$ cat src/rtl/voice_num_sequencer.sv
// Number announcer: converts a binary reading to decimal (iterative double-dabble)
// and streams the voice-segment codes that speak it over a valid/ready handshake.
module voice_num_sequencer #(
  parameter int                VAL_W        = 10,
  parameter int                MAX_DIG      = 3,
  parameter int                CODE_W       = 5,
  parameter logic [CODE_W-1:0] ZERO_CODE    = 5'b11110,
  parameter logic [CODE_W-1:0] NONE_CODE    = 5'b01000,
  parameter logic [CODE_W-1:0] HUNDRED_CODE = 5'b00111,
  parameter int                ONES_BASE    = 30,
  parameter int                TENS_BASE    = 21
) (
  input  logic              clk,
  input  logic              rst,
  input  logic              start,
  input  logic [VAL_W-1:0]  value,
  output logic              busy,
  output logic [CODE_W-1:0] code,
  output logic              code_valid,
  input  logic              code_ready,
  output logic              done
);

  localparam int          BCD_W   = (MAX_DIG + 1) * 4;
  localparam int          CNT_W   = $clog2(VAL_W + 1);
  localparam logic [31:0] MAX_VAL = 32'(10 ** MAX_DIG - 1);

  localparam logic [1:0] IDLE = 2'd0;
  localparam logic [1:0] CONV = 2'd1;
  localparam logic [1:0] EMIT = 2'd2;
  localparam logic [1:0] FIN  = 2'd3;

  if (MAX_DIG < 2 || MAX_DIG > 3) begin : gDigCheck
    $error("voice_num_sequencer: MAX_DIG must be 2 or 3");
  end
  if (VAL_W < 31 && ((1 << VAL_W) - 1) < (10 ** MAX_DIG - 1)) begin : gWidthCheck
    $error("voice_num_sequencer: VAL_W too narrow for 10^MAX_DIG-1");
  end

  function automatic logic [CODE_W-1:0] onesCode(input logic [3:0] d);
    return CODE_W'(ONES_BASE - int'(d));
  endfunction

  function automatic logic [CODE_W-1:0] tensCode(input logic [3:0] d);
    return CODE_W'(TENS_BASE - int'(d));
  endfunction

  logic [1:0]        state_q, state_d;
  logic [VAL_W-1:0]  shift_q, shift_d;
  logic [BCD_W-1:0]  bcd_q, bcd_d;
  logic [CNT_W-1:0]  bitCnt_q, bitCnt_d;
  logic              oor_q, oor_d;
  logic [CODE_W-1:0] seg_q [4];
  logic [CODE_W-1:0] seg_d [4];
  logic [2:0]        segLen_q, segLen_d;
  logic [1:0]        idx_q, idx_d;
  logic [CODE_W-1:0] code_q, code_d;
  logic              codeValid_q, codeValid_d;

  logic [BCD_W-1:0]  bcdAdj;
  logic [BCD_W-1:0]  bcdShift;
  logic [3:0]        hunD, tensD, onesD;
  logic              oorAll;
  logic [CODE_W-1:0] segNext [4];
  logic [2:0]        segCnt;

  // One double-dabble step: add 3 to every digit >= 5, then shift in the next value bit.
  always_comb begin
    bcdAdj = bcd_q;
    for (int i = 0; i < MAX_DIG + 1; i++) begin
      if (bcd_q[4*i +: 4] >= 4'd5) begin
        bcdAdj[4*i +: 4] = bcd_q[4*i +: 4] + 4'd3;
      end
    end
  end

  assign bcdShift = {bcdAdj[BCD_W-2:0], shift_q[VAL_W-1]};
  assign onesD    = bcdShift[3:0];
  assign tensD    = bcdShift[7:4];
  assign hunD     = (MAX_DIG >= 3) ? bcdShift[11:8] : 4'd0;
  // A carry out of the overflow digit or a nonzero overflow digit also means out of range.
  assign oorAll   = oor_q || bcdAdj[BCD_W-1] || (bcdShift[BCD_W-1 -: 4] != 4'd0);

  always_comb begin
    segNext = '{default: NONE_CODE};
    segCnt  = 3'd0;
    if (oorAll) begin
      segNext[0] = NONE_CODE;
      segCnt     = 3'd1;
    end else if (hunD == 4'd0 && tensD == 4'd0 && onesD == 4'd0) begin
      segNext[0] = ZERO_CODE;
      segCnt     = 3'd1;
    end else begin
      if (hunD != 4'd0) begin
        segNext[0] = onesCode(hunD);
        segNext[1] = HUNDRED_CODE;
        segCnt     = 3'd2;
        if (tensD != 4'd0) begin
          segNext[segCnt[1:0]] = tensCode(tensD);
          segCnt               = segCnt + 3'd1;
        end else if (onesD != 4'd0) begin
          segNext[segCnt[1:0]] = ZERO_CODE;
          segCnt               = segCnt + 3'd1;
        end
      end else if (tensD != 4'd0) begin
        segNext[0] = tensCode(tensD);
        segCnt     = 3'd1;
      end
      if (onesD != 4'd0) begin
        segNext[segCnt[1:0]] = onesCode(onesD);
        segCnt               = segCnt + 3'd1;
      end
    end
  end

  always_comb begin
    state_d     = state_q;
    shift_d     = shift_q;
    bcd_d       = bcd_q;
    bitCnt_d    = bitCnt_q;
    oor_d       = oor_q;
    seg_d       = seg_q;
    segLen_d    = segLen_q;
    idx_d       = idx_q;
    code_d      = code_q;
    codeValid_d = codeValid_q;
    case (state_q)
      IDLE: begin
        if (start) begin
          shift_d  = value;
          bcd_d    = '0;
          bitCnt_d = '0;
          oor_d    = 32'(value) > MAX_VAL;
          state_d  = CONV;
        end
      end
      CONV: begin
        shift_d  = {shift_q[VAL_W-2:0], 1'b0};
        bcd_d    = bcdShift;
        bitCnt_d = bitCnt_q + CNT_W'(1);
        // The list is registered in the last conversion cycle so the first code follows directly.
        if (bitCnt_q == CNT_W'(VAL_W - 1)) begin
          seg_d       = segNext;
          segLen_d    = segCnt;
          idx_d       = 2'd0;
          code_d      = segNext[0];
          codeValid_d = 1'b1;
          state_d     = EMIT;
        end
      end
      EMIT: begin
        if (codeValid_q && code_ready) begin
          if ({1'b0, idx_q} + 3'd1 == segLen_q) begin
            codeValid_d = 1'b0;
            code_d      = '0;
            state_d     = FIN;
          end else begin
            idx_d  = idx_q + 2'd1;
            code_d = seg_q[idx_q + 2'd1];
          end
        end
      end
      default: state_d = IDLE;
    endcase
  end

  always_ff @(posedge clk) begin
    if (rst) begin
      state_q     <= IDLE;
      shift_q     <= '0;
      bcd_q       <= '0;
      bitCnt_q    <= '0;
      oor_q       <= 1'b0;
      seg_q       <= '{default: '0};
      segLen_q    <= '0;
      idx_q       <= '0;
      code_q      <= '0;
      codeValid_q <= 1'b0;
    end else begin
      state_q     <= state_d;
      shift_q     <= shift_d;
      bcd_q       <= bcd_d;
      bitCnt_q    <= bitCnt_d;
      oor_q       <= oor_d;
      seg_q       <= seg_d;
      segLen_q    <= segLen_d;
      idx_q       <= idx_d;
      code_q      <= code_d;
      codeValid_q <= codeValid_d;
    end
  end

  assign busy       = (state_q == CONV) || (state_q == EMIT);
  assign done       = (state_q == FIN);
  assign code       = code_q;
  assign code_valid = codeValid_q;

endmodule

$ cat config.mk
export PLATFORM = asap7
export DESIGN_NAME = voice_num_sequencer
export DESIGN_NICKNAME = d
export VERILOG_FILES = /design/src/rtl/voice_num_sequencer.sv
export SDC_FILE = /design/constraint.sdc
export NUM_CORES = 1
export LEC_CHECK = 0
export ABC_AREA = 1
export BUFFER_PORTS_ARGS = -buffer_cell BUFx2_ASAP7_75t_R
export CORE_MARGIN = 1.5
export CORE_UTILIZATION = 55
export CORNER = WC
export CTS_CLUSTER_SIZE = 14
export DETAILED_ROUTE_END_ITERATION = 7
export PLACE_DENSITY = 0.81
export SLEW_MARGIN = 40
export SYNTH_ARGS = -nofsm -noshare
export SYNTH_HDL_FRONTEND = slang
export SYNTH_SLANG_ARGS = --single-unit
$ cat constraint.sdc
# times in ps, capacitances in fF
create_clock -name clk -period 734 [get_ports clk]
set_input_delay 183.5 -clock clk [delete_from_list [all_inputs] [get_ports clk]]
set_output_delay 183.5 -clock clk [all_outputs]
set_load 2 [all_outputs]
# --- After elaboration in Yosys (flattened, before gate mapping) ---
# Cells that the tools add are included.
# W data, S select, Z words.
totals:
  input_bits: 14
  regBits: 64
classes:
  eq_ne: 10
  muxes: 56
  magnitude_cmp: 8
  bitwise_logic: 2
  n_addsub: 11
  n_reduce_logical: 24
ops:
  columns: ["operator", "n"]
  rows:
  - ["$mux W5", 14]
  - ["$pmux W16 S2", 1]
  - ["$mux W10", 3]
  - ["$mux W15", 2]
  - ["$mux W3", 7]
  - ["$bwmux W20", 1]
  - ["$mux W20", 1]
  - ["$mux W4", 5]
  - ["$pmux W10 S2", 1]
  - ["$add A4 B2 Y4 const B", 4]
  - ["$ge A4 B3 Y1 const B", 4]
  - ["$mux W16", 1]
  - ["$reduce_bool A4 Y1", 4]
  - ["$sub A5 B4 Y5 const A", 3]
  - ["$mux W2", 7]
  - ["$logic_not A4 Y1", 3]
  - ["$reduce_and A4 Y1", 3]
  - ["$bmux W5 S2", 1]
  - ["$demux W5 S2", 1]
  - ["$gt A10 B10 Y1 const B", 1]
  - ["$ne A2 B2 Y1 const B", 5]
  - ["$pmux W5 S2", 1]
  - ["$mux W9", 1]
  - ["$pmux W4 S2", 1]
  - ["21 further kinds", 36]

# --- Depth between registers and ports, before layout ---
# Gate-level depths: netlist of run 1.
depth:
  ltp_word: 19
  depth_mapped: 12
  mapped_depth_nobuf: 11

# --- Worst setup path after synthesis of run 1 ---
# No wires, ideal clock.
synth_path:
  path_type: "in2reg"
  start: "input port start"
  end: "register shift_q[9]"
  arrival_ps: 435.7
  required_time_ps: 705.4
  cell_stages: 6
  setup_time_ps: 28.6
  path_slack_ps: 269.7
  path_cell_list: "OR3x1 AND2x2 INVx1 BUFx2 OA21x2 OA21x2"
synth_via:
  elab_chain_cells: 2
synth_lines:
  columns: ["element", "line", "text"]
  rows:
  - ["from (decl)", "15", "input logic start,"]
  - ["$ne A2 B2 Y1 (no line)", null, null]
  - ["$reduce_and A2 Y1 (no line)", null, null]
  - ["to (signal assigned)", "181", "shift_q <= shift_d;"]
  - ["to (decl)", "49", "logic [VAL_W-1:0] shift_q, shift_d;"]
# No other way between the ends.
# A chain may end at the register's enable or synchronous reset.

# --- Worst setup path in the final report of run 1 ---
layout_path:
  start: "register state_q[1]"
  end: "output port busy"
layout_via:
  elab_chain_cells: 2
  word_cells_on_any_way: 3
  classes_between: "eq/ne: 2; reduce/logical: 1"
layout_lines:
  columns: ["element", "line", "text"]
  rows:
  - ["from (decl)", "48", "logic [1:0] state_q, state_d;"]
  - ["from (signal assigned)", "180", "state_q <= state_d;"]
  - ["$eq A2 B1 Y1 or $eq A2 B2 Y1 (tied branches)", "193", "assign busy = (state_q == CONV) || (state_q == EMIT);"]
  - ["$logic_or A1 B1 Y1 *", "193", null]
  - ["to (decl)", "17", "output logic busy,"]
# Every way passes the cells marked *; elsewhere a longest branch is shown, timed or not.

==> flow_summary.json, run 1 <==
{
  "design.final.nets": 521,
  "cts.path.max_buffers": 2,
  "cp_cell_sequence": "BUFx2, NOR2x1, INVx2, NAND2x1, BUFx2",
  "postSynthRegisterBits": 64,
  "ys_types": 36,
  "synth_fp_nets": 507,
  "area_growth_syn_to_layout_pct": 7.68,
  "post_synth_inst_count": 493,
  "critPathSlowestCell": "DFFHQNx1_ASAP7_75t_R",
  "dp_hpwl_um": 797,
  "cts.repair.resized": 0,
  "grt_first_pass_wirelength_mm": 1.77,
  "placeableCoreArea_um2": 103,
  "sequential_element_share_of_the_synthesized_area": 0.316,
  "worst_path_most_repeated_cell": "BUFx2_ASAP7_75t_R",
  "placed_area_um2": 61.1,
  "floorplan.die_area_um2": 178,
  "clock_tree_from_tritoncts": "built",
  "largest_net_degree_at_the_start_of_global_routing": 29,
  "power.leakage_uw": 0.849,
  "max_cap_violations": 0,
  "port_buffers": 21,
  "power.density_mw_per_mm2": 4880,
  "maxClockFrequency_ghz": 1.51,
  "finClkSkew_ps": 10.5,
  "gp_congestion": 0.548,
  "crit_path_max_incr_delay_ps": 92,
  "layout_worst_path_cycle_share": 0.899,
  "drt_iter0_markers": 42,
  "post-route-util": 0.617,
  "insertion_delay_ps": 99,
  "grt_util_all_layers": 0.0744,
  "gr-total-overflow": 0,
  "dpl_worst_slack_ps": 176,
  "final.min_clock_period_ps": 660,
  "fin_tns_setup_ps": 0,
  "post_route_antenna_net_violation_count": 0,
  "critPathTopFamily": "buffers and inverters",
  "slew-limit-headroom": 0.505,
  "vias_per_cell": 7.00,
  "row_count": 37,
  "chipWidth_um": 13.4,
  "critPathMaxFanout": 28,
  "h-tree-depth": 3,
  "final_cell_mix": "INVx1_ASAP7_75t_R (68), DFFHQNx1_ASAP7_75t_R (64), AOI21x1_ASAP7_75t_R (47)",
  "final_max_slew_viol_count": 0,
  "status": "finished, final reports clean",
  "die_h_um": 13.4,
  "numClockSinks": 64,
  "tightestPinTransition_ps": 159,
  "rsz0062_at_grt": "false",
  "i_o_pin_count": 22,
  "routedLengthm2_um": 391,
  "worst_ep_arrival_time_ps": 477,
  "cts-root-buf": "BUFx2_ASAP7_75t_R",
  "floorplan.initialDensity": 0.573,
  "ys.warnings.count": 1,
  "fin_worst_hold_slack_ps": 96.5,
  "setup_viol": 0,
  "worstSetupEndpointType": "primary output",
  "diodes": 0,
  "worst_voltage_drop_across_the_vdd_grid_v": 0.00259,
  "layout_commonest_cell": "INVx1_ASAP7_75t_R",
  "wl_per_cell_um": 1.82,
  "clkSlewWorstSetupHoldPaths_ps": 58,
  "post_route_cells_drive_above_1_share": 0.314,
  "finalHoldViolCount": 0,
  "final_instance_area_um2": 63.6,
  "criticalPathCategory": "flip-flop to primary output",
  "hold_path.class": "flip-flop to flip-flop",
  "cts_post_setup_buffers_inserted": 0,
  "critPathLaunchType": "flip-flop",
  "worstPathBufferInverterCount": 3,
  "layout_setup_ws_ps": 73.9,
  "route.vias.total": 4104,
  "m3_length_um": 550,
  "cts_hold_buffers": 0,
  "first_pass_iters": 4,
  "vias_in_the_first_global_route": 3870,
  "wl_m4_um": 97,
  "ys_async_sr_fraction": 0,
  "drc_errors": 0,
  "wirelength_mm": 1.07,
  "cts_made_buffers": 9,
  "dominantRegCellSynth": "DFFHQNx1_ASAP7_75t_R",
  "syn-mean-instance-area_um2": 0.120,
  "synth_area_um2": 59.0,
  "cp.required_ps": 551
}
==> flip-flops by register name, summed over array words and instances (netlist names) <==
register / count
seg_q: 20
bcd_q: 16
shift_q: 10
code: 5
bitCnt_q: 4
segLen_q: 3
idx_q: 2
state_q: 2
code_valid: 1
oor_q: 1
==> synth_stat cells (11+ instances only) <==
library cell          instances  share of area
AOI21x1_ASAP7_75t_R          47          0.093
AND2x2_ASAP7_75t_R           30          0.044
BUFx2_ASAP7_75t_R            23          0.028
AND3x1_ASAP7_75t_R           14          0.021
DFFHQNx1_ASAP7_75t_R         64           0.32
OA21x2_ASAP7_75t_R           34          0.059
OAI21x1_ASAP7_75t_R          17          0.034
INVx1_ASAP7_75t_R            70          0.052
NOR2x1_ASAP7_75t_R           30          0.044
OR2x2_ASAP7_75t_R            11          0.016
NAND2x1_ASAP7_75t_R          32          0.047
AO21x1_ASAP7_75t_R           32          0.047
AO32x1_ASAP7_75t_R           16          0.032
==> cell type report <==
class	count	area [um^2]
timing repair buffer	30	2.46
sequential	64	18.7
inverter	74	3.32
tap	74	2.16
fill	540	39.5
multi-input combinational	328	34.8
clock buffer	13	1.85
clock inverter	3	0.292
==> per-layer routing <==
metal / GRT usage / vias to the layer above / share of wire
M1: - / 1670 / -
M2: 0.164 / 2174 / 0.37
M3: 0.155 / 229 / 0.52
M4: 0.0209 / 31 / 0.091
M5: 0.0196 / 0 / 0.023
M6: 0 / 0 / 0
M7: 0 / - / 0
==> where the power goes <==
part / total [uW] / switching (uW) / internal, uW
combinational: 132 / 77.6 / 53.4
clock: 71.4 / 31.9 / 39.4
sequential: 107 / 6.69 / 100
==> stage by stage <==
step / total power (uW) / cells
3_3_place_gp: 239 / 566
4_1_cts: 310 / 584
3_5_place_dp: 241 / 568
2_1_floorplan: 225 / 493
6_report: 310 / 586
5_1_grt: 321 / 586
==> final timing paths <==
check,start,to,slack [ps],cells after the start
max,state_q[1],busy,74,5
min,code[2],code[2],97,2
max reg2reg,state_q[0],seg_q[0],163,9
min reg2reg,code[2],code[2],97,2
==> cell families (layout without fill, tap and decap cells) <==
group                  after synthesis  count (layout)  synth area share
AND/OR/NAND/NOR                    147             147             0.241
flip-flops                          64              64             0.316
AO/OA/AOI/OAI                      166             166             0.308
XOR/XNOR                            15              15            0.0408
buffers and inverters              101             120            0.0941
==> worst register-to-register path, stage delays in order (launching register included) <==
cell and delay [ps]:
DFFHQNx1_ASAP7_75t_R 112, NOR2x1_ASAP7_75t_R 67, INVx1_ASAP7_75t_R 95, NOR2x1_ASAP7_75t_R 51, INVx1_ASAP7_75t_R 56, BUFx6f_ASAP7_75t_R 47
NOR2x1_ASAP7_75t_R 22, AND2x2_ASAP7_75t_R 52, AO21x1_ASAP7_75t_R 40, AND2x2_ASAP7_75t_R 29
Power figures use the tool's default switching activity.
==> inputs of run 2 (changes only) <==
--- a/config.mk
+++ b/config.mk
@@ -12,6 +12,7 @@
 export CORNER = WC
 export CTS_CLUSTER_SIZE = 14
 export DETAILED_ROUTE_END_ITERATION = 7
+export MAX_ROUTING_LAYER = M5
 export PLACE_DENSITY = 0.81
 export SLEW_MARGIN = 40
 export SYNTH_ARGS = -nofsm -noshare
==> run 2 against run 1 <==
  * Utilization shrank 0.44 points
  * Register-to-register slack gained 6 ps
  * Critical path depth is the same
  * Global-route usage grew 2.3 points
  * Setup slack gained 10 ps
  * Via count shrank 0.37%
  * Die area is the same
  * Largest power group unchanged
  * Highest routed layer unchanged
  * Critical path type unchanged
  * Hold slack gained 0.50 ps
  * Wire length shrank 0.85%
==> flow_summary.json, run 2 (synthesis results as in run 1) <==
{
  "grt_first_pass_wirelength_mm": 1.78,
  "cts.repair.resized": 0,
  "port_buffers": 21,
  "total_power_uw": 297,
  "floorplan.die_area_um2": 178,
  "gp_congestion": 0.599,
  "cts_hold_buffers": 0,
  "slew-limit-headroom": 0.504,
  "i_o_pin_count": 22,
  "worstSetupEndpointType": "primary output",
  "critPathMaxFanout": 28,
  "grt_use_m4": 0.0213,
  "number_of_fill_cells": 527,
  "grt_util_m3": 0.154,
  "cts_post_setup_buffers_inserted": 0,
  "drc_errors": 0,
  "floorplan.initialDensity": 0.573,
  "largest_net_degree_at_the_start_of_global_routing": 29,
  "clock_tree_from_tritoncts": "built",
  "largest_reg_flops": 20,
  "grt_util_all_layers": 0.0969,
  "fin_tns_setup_ps": 0,
  "power.density_mw_per_mm2": 4700,
  "final.min_clock_period_ps": 650,
  "cts.path.max_buffers": 2,
  "finalHoldViolCount": 0,
  "design.final.nets": 521,
  "multi_input_comb_area_um2": 34.8,
  "power.leakage_uw": 0.838,
  "diodes": 0,
  "maxClockFrequency_ghz": 1.54,
  "route.vias.total": 4089,
  "cp.required_ps": 551,
  "insertion_delay_ps": 98,
  "status": "finished, final reports clean",
  "max_cap_violations": 0,
  "final_cell_mix": "INVx1_ASAP7_75t_R (68), DFFHQNx1_ASAP7_75t_R (64), AOI21x1_ASAP7_75t_R (47)",
  "rsz0062_at_grt": "false",
  "post_route_cells_drive_above_1_share": 0.314,
  "finClkSkew_ps": 10.8,
  "layout_worst_path_cycle_share": 0.885,
  "first_pass_iters": 4,
  "worst_ep_arrival_time_ps": 466,
  "groute.layer.m2.usage": 0.167,
  "die_h_um": 13.4,
  "worst_voltage_drop_across_the_vdd_grid_v": 0.00281,
  "cts_made_buffers": 9,
  "final_max_slew_viol_count": 0,
  "drt_iter0_markers": 116,
  "largestRegisters": "seg_q x20, bcd_q x16, shift_q x10",
  "hold_path.class": "flip-flop to flip-flop",
  "clkSlewWorstSetupHoldPaths_ps": 55,
  "top_register": "seg_q",
  "chipWidth_um": 13.4,
  "placeableCoreArea_um2": 103,
  "post_route_antenna_net_violation_count": 0,
  "area_growth_syn_to_layout_pct": 6.92,
  "setup_viol": 0,
  "gr-max-usage-layer": "M2",
  "tightestPinTransition_ps": 159,
  "cts-root-buf": "BUFx2_ASAP7_75t_R",
  "row_count": 37,
  "layout_commonest_cell": "INVx1_ASAP7_75t_R",
  "layout.area.seq_um2": 18.7,
  "vias_per_cell": 6.98,
  "vias_in_the_first_global_route": 3874,
  "h-tree-depth": 3,
  "criticalPathCategory": "flip-flop to primary output",
  "wirelength_mm": 1.06,
  "gr-total-overflow": 0,
  "dp_hpwl_um": 796,
  "numClockSinks": 64,
  "wl_per_cell_um": 1.80,
  "critPathLaunchType": "flip-flop"
}
[run 2: area by class of cell]
| class | instances | area share |
|---|---|---|
| Multi-Input combinational cell | 328 | 0.552 |
| Sequential cell | 64 | 0.296 |
| Inverter | 74 | 0.0527 |
| Timing Repair Buffer | 30 | 0.0390 |
| Tap cell | 74 | 0.0342 |
| Clock buffer | 13 | 0.0229 |
| Clock inverter | 3 | 0.00393 |
[run 2: path summary, 6_finish.rpt]
kind / end / start / cells after the start / slack (ps)
max: busy / state_q[1] / 5 / 84
min: code[2] / code[2] / 2 / 97
max reg2reg: seg_q[0] / state_q[0] / 9 / 169
min reg2reg: code[2] / code[2] / 2 / 97
[run 2: per-layer routing]
layer	routed length, um	vias to the layer above
M1	-	1670
M2	397	2179
M3	544	212
M4	93	28
M5	20	0
M6	0	0
M7	0	-
[run 2: stage by stage]
step | std cells | setup slack [ps] | util | hold slack [ps] | instance area, um^2
floorplan | 493 | 270 | - | 94.6 | 59.0
global placement | 566 | 143 | 0.591 | 98.5 | 60.9
detailed placement | 568 | 179 | 0.593 | 98.6 | 61.1
CTS | 584 | 80.7 | 0.610 | 98.6 | 62.8
global route | 586 | 58.0 | 0.613 | 102 | 63.1
finish | 586 | 84.4 | 0.613 | 97.0 | 63.1
[run 2: worst max-delay path: stages (launching register included)]
cell                  delay (ps)
DFFHQNx1_ASAP7_75t_R          88
BUFx2_ASAP7_75t_R             91
NOR2x1_ASAP7_75t_R            62
INVx2_ASAP7_75t_R             57
NAND2x1_ASAP7_75t_R           31
BUFx2_ASAP7_75t_R             42
[run 2: where the power goes]
part           total, uW  leakage, uW  switching, uW  internal (uW)
clock               58.5       0.0284           30.0           28.4
sequential           107        0.166           6.63            100
combinational        131        0.643           77.1           53.3
==> inputs of run 3 (changes only) <==
--- a/config.mk
+++ b/config.mk
@@ -5,7 +5,6 @@
 export SDC_FILE = /design/constraint.sdc
 export NUM_CORES = 1
 export LEC_CHECK = 0
-export ABC_AREA = 1
 export BUFFER_PORTS_ARGS = -buffer_cell BUFx2_ASAP7_75t_R
 export CORE_MARGIN = 1.5
 export CORE_UTILIZATION = 55
@@ -14,6 +13,7 @@
 export DETAILED_ROUTE_END_ITERATION = 7
 export MAX_ROUTING_LAYER = M5
 export PLACE_DENSITY = 0.81
+export SKIP_CTS_REPAIR_TIMING = 1
 export SLEW_MARGIN = 40
 export SYNTH_ARGS = -nofsm -noshare
 export SYNTH_HDL_FRONTEND = slang
==> run 3 against run 2 <==
  * Utilization fell by 1.1 points
  * Largest power group is now sequential cells
  * Setup slack gained 11 ps
  * First-iteration DRC count down 22%
  * Count of clock-buffer cells in the layout unchanged
  * Critical path type unchanged
  * Wire length up 5.6%
  * Die area hardly changed
  * Global-route usage increased by 0.30 points
==> flow_summary.json, run 3 <==
{
  "status": "finished, final reports clean",
  "area_growth_syn_to_layout_pct": 5.09,
  "clkSlewWorstSetupHoldPaths_ps": 50,
  "grt_first_pass_wirelength_mm": 1.82,
  "critPathTopFamily": "flip-flops",
  "power.leakage_uw": 0.872,
  "share_of_the_synthesized_area_in_the_top_cell_type": 0.316,
  "synth_area_um2": 59.0,
  "route.vias.total": 4192,
  "h-tree-depth": 3,
  "rsz0062_at_grt": "false",
  "tightestPinTransition_ps": 173,
  "fin_worst_hold_slack_ps": 84.0,
  "critical_path.endpoint": "busy",
  "ys_async_sr_fraction": 0,
  "insertion_delay_ps": 96,
  "largest_reg_flops": 20,
  "numClockSinks": 64,
  "top_register": "seg_q",
  "number_of_fill_cells": 528,
  "reg2reg_depth": 7,
  "ys_top_cells_by_area": "DFFHQNx1_ASAP7_75t_R (32%), AO21x1_ASAP7_75t_R (6.4%), NAND2x1_ASAP7_75t_R (5.5%)",
  "final_max_slew_viol_count": 0,
  "grt_util_m3": 0.151,
  "grt_use_m4": 0.0228,
  "post_route_antenna_net_violation_count": 0,
  "dominantRegCellSynth": "DFFHQNx1_ASAP7_75t_R",
  "dpl_worst_slack_ps": 208,
  "criticalPathCategory": "flip-flop to primary output",
  "maxClockFrequency_ghz": 1.57,
  "vias_per_cell": 7.45,
  "clock_tree_from_tritoncts": "built",
  "cts_made_buffers": 9,
  "placeableCoreArea_um2": 103,
  "critPathMaxFanout": 12,
  "layout_setup_ws_ps": 95.7,
  "sequential_element_share_of_the_synthesized_area": 0.316,
  "crit_path_max_incr_delay_ps": 121,
  "i_o_pin_count": 22,
  "gr-max-usage-layer": "M2",
  "finalHoldViolCount": 0,
  "cp_cell_sequence": "INVx1, AND2x2, OR2x2, BUFx2",
  "groute.layer.m2.usage": 0.182,
  "design.final.nets": 500,
  "power.density_mw_per_mm2": 2600,
  "gp_congestion": 0.625,
  "drt_iter0_markers": 91,
  "r2r_slack_ps": 190,
  "layout_worst_path_cycle_share": 0.870,
  "placed_area_um2": 60.1,
  "wirelength_mm": 1.12,
  "r2r_end": "seg_q[8]",
  "final_instance_area_um2": 62.0,
  "diodes": 0,
  "netlist_top_cells_count": "DFFHQNx1_ASAP7_75t_R (64), AO21x1_ASAP7_75t_R (43), INVx1_ASAP7_75t_R (42)",
  "largest_net_degree_at_the_start_of_global_routing": 32,
  "die_h_um": 13.4,
  "fin_tns_setup_ps": 0,
  "wl_per_cell_um": 1.98,
  "hold_path.class": "flip-flop to flip-flop",
  "synth_fp_nets": 498,
  "cp.required_ps": 551,
  "setup_viol": 0,
  "synth_largest_area_cell": "DFFHQNx1_ASAP7_75t_R",
  "row_count": 37,
  "ys.warnings.count": 1,
  "gr-total-overflow": 0,
  "worst_ep_arrival_time_ps": 455,
  "final_cell_mix": "DFFHQNx1_ASAP7_75t_R (64), AO21x1_ASAP7_75t_R (43), INVx1_ASAP7_75t_R (42)",
  "post_synth_inst_count": 484,
  "cts-root-buf": "BUFx2_ASAP7_75t_R",
  "syn-mean-instance-area_um2": 0.122,
  "post-place-cells": 547,
  "max_cap_violations": 0,
  "worstPathBufferInverterCount": 2,
  "finish.cell_count_without_fillers": 563,
  "startpoint": "state_q[0]",
  "cts.path.max_buffers": 2,
  "largestRegisters": "seg_q x20, bcd_q x16, shift_q x10",
  "floorplan.initialDensity": 0.572,
  "worstSetupEndpointType": "primary output",
  "grt_util_all_layers": 0.0999,
  "finClkSkew_ps": 9.39,
  "vias_in_the_first_global_route": 3847,
  "synth_most_common_cell": "DFFHQNx1_ASAP7_75t_R",
  "postSynthRegisterBits": 64,
  "chipWidth_um": 13.4,
  "floorplan.die_area_um2": 178,
  "dp_hpwl_um": 809,
  "worst_voltage_drop_across_the_vdd_grid_v": 0.00133,
  "critPathLaunchType": "flip-flop",
  "worstReg2RegStart": "bitCnt_q[0]",
  "layout_commonest_cell": "DFFHQNx1_ASAP7_75t_R",
  "slew-limit-headroom": 0.458,
  "final.min_clock_period_ps": 638,
  "first_pass_iters": 4,
  "worstSetupPathDepth": 4,
  "port_buffers": 21,
  "drc_errors": 0,
  "worstHoldStart": "shift_q[4]",
  "ys_types": 34,
  "critPathSlowestCell": "DFFHQNx1_ASAP7_75t_R",
  "post_route_cells_drive_above_1_share": 0.331
}
[run 3: cell types whose count changed after synthesis, sizes merged, moves of 8 or more]
cell    previous run  this run
OA21              34        26
XOR2              10         2
AOI21             47        13
AOI211             1        12
INV               74        42
OAI22              1        12
BUF               27        41
OA211             10        25
OR3               10        22
AO21              32        43
[run 3: power breakdown]
part | switching [uW] | internal (uW) | total (uW)
combinational | 9.97 | 7.70 | 18.4
sequential | 1.88 | 83.1 | 85.1
clock | 28.3 | 29.0 | 57.4
[run 3: worst min path at each step]
stage	endpoint	slack (ps)	depth (start not counted)
after floorplan	shift_q[1]	81	1
after global placement	shift_q[4]	84	1
after detailed placement	shift_q[3]	83	1
after CTS	shift_q[8]	85	1
after global routing	shift_q[8]	87	1
final	shift_q[4]	84	1
[run 3: per-layer routing]
metal | up-vias | wire length (um)
M5 | 0 | 21
M3 | 206 | 564
M4 | 26 | 87
M6 | 0 | 0
M2 | 2272 | 442
M7 | - | 0
M1 | 1688 | -
[run 3: stage by stage]
step                 util  power (uW)
floorplan               -         103
global placement    0.581         106
detailed placement  0.583         106
CTS                 0.599         161
global route        0.602         165
finish              0.602         161
[run 3: final cells by class]
type                            instances  area (um^2)  share of cell area
Timing Repair Buffer                   32         2.52              0.0407
Clock inverter                          1       0.0729             0.00118
Inverter                               42         1.84              0.0296
Tap cell                               74         2.16              0.0348
Sequential cell                        64         18.7               0.301
Multi-Input combinational cell        337         35.2               0.568
Clock buffer                           13         1.53              0.0247
[run 3: worst register-to-register path, stage delays in order, from the launching register on]
cell	delay (ps)
DFFHQNx1_ASAP7_75t_R	102
OR2x2_ASAP7_75t_R	49
OR5x1_ASAP7_75t_R	120
OR3x2_ASAP7_75t_R	89
OR2x6_ASAP7_75t_R	52
AO21x1_ASAP7_75t_R	39
AO21x1_ASAP7_75t_R	35
OA211x2_ASAP7_75t_R	53
[run 3: cell families (layout without fill, tap and decap cells)]
logic type / count (synthesis) / count (layout) / synth area share
compound gates: 166 / 166 / 0.324
xor+xnor: 10 / 10 / 0.0272
fa+ha+maj: 1 / 1 / 0.00222
buf+inv: 83 / 88 / 0.0868
flops: 64 / 64 / 0.316
simple gates: 160 / 160 / 0.244
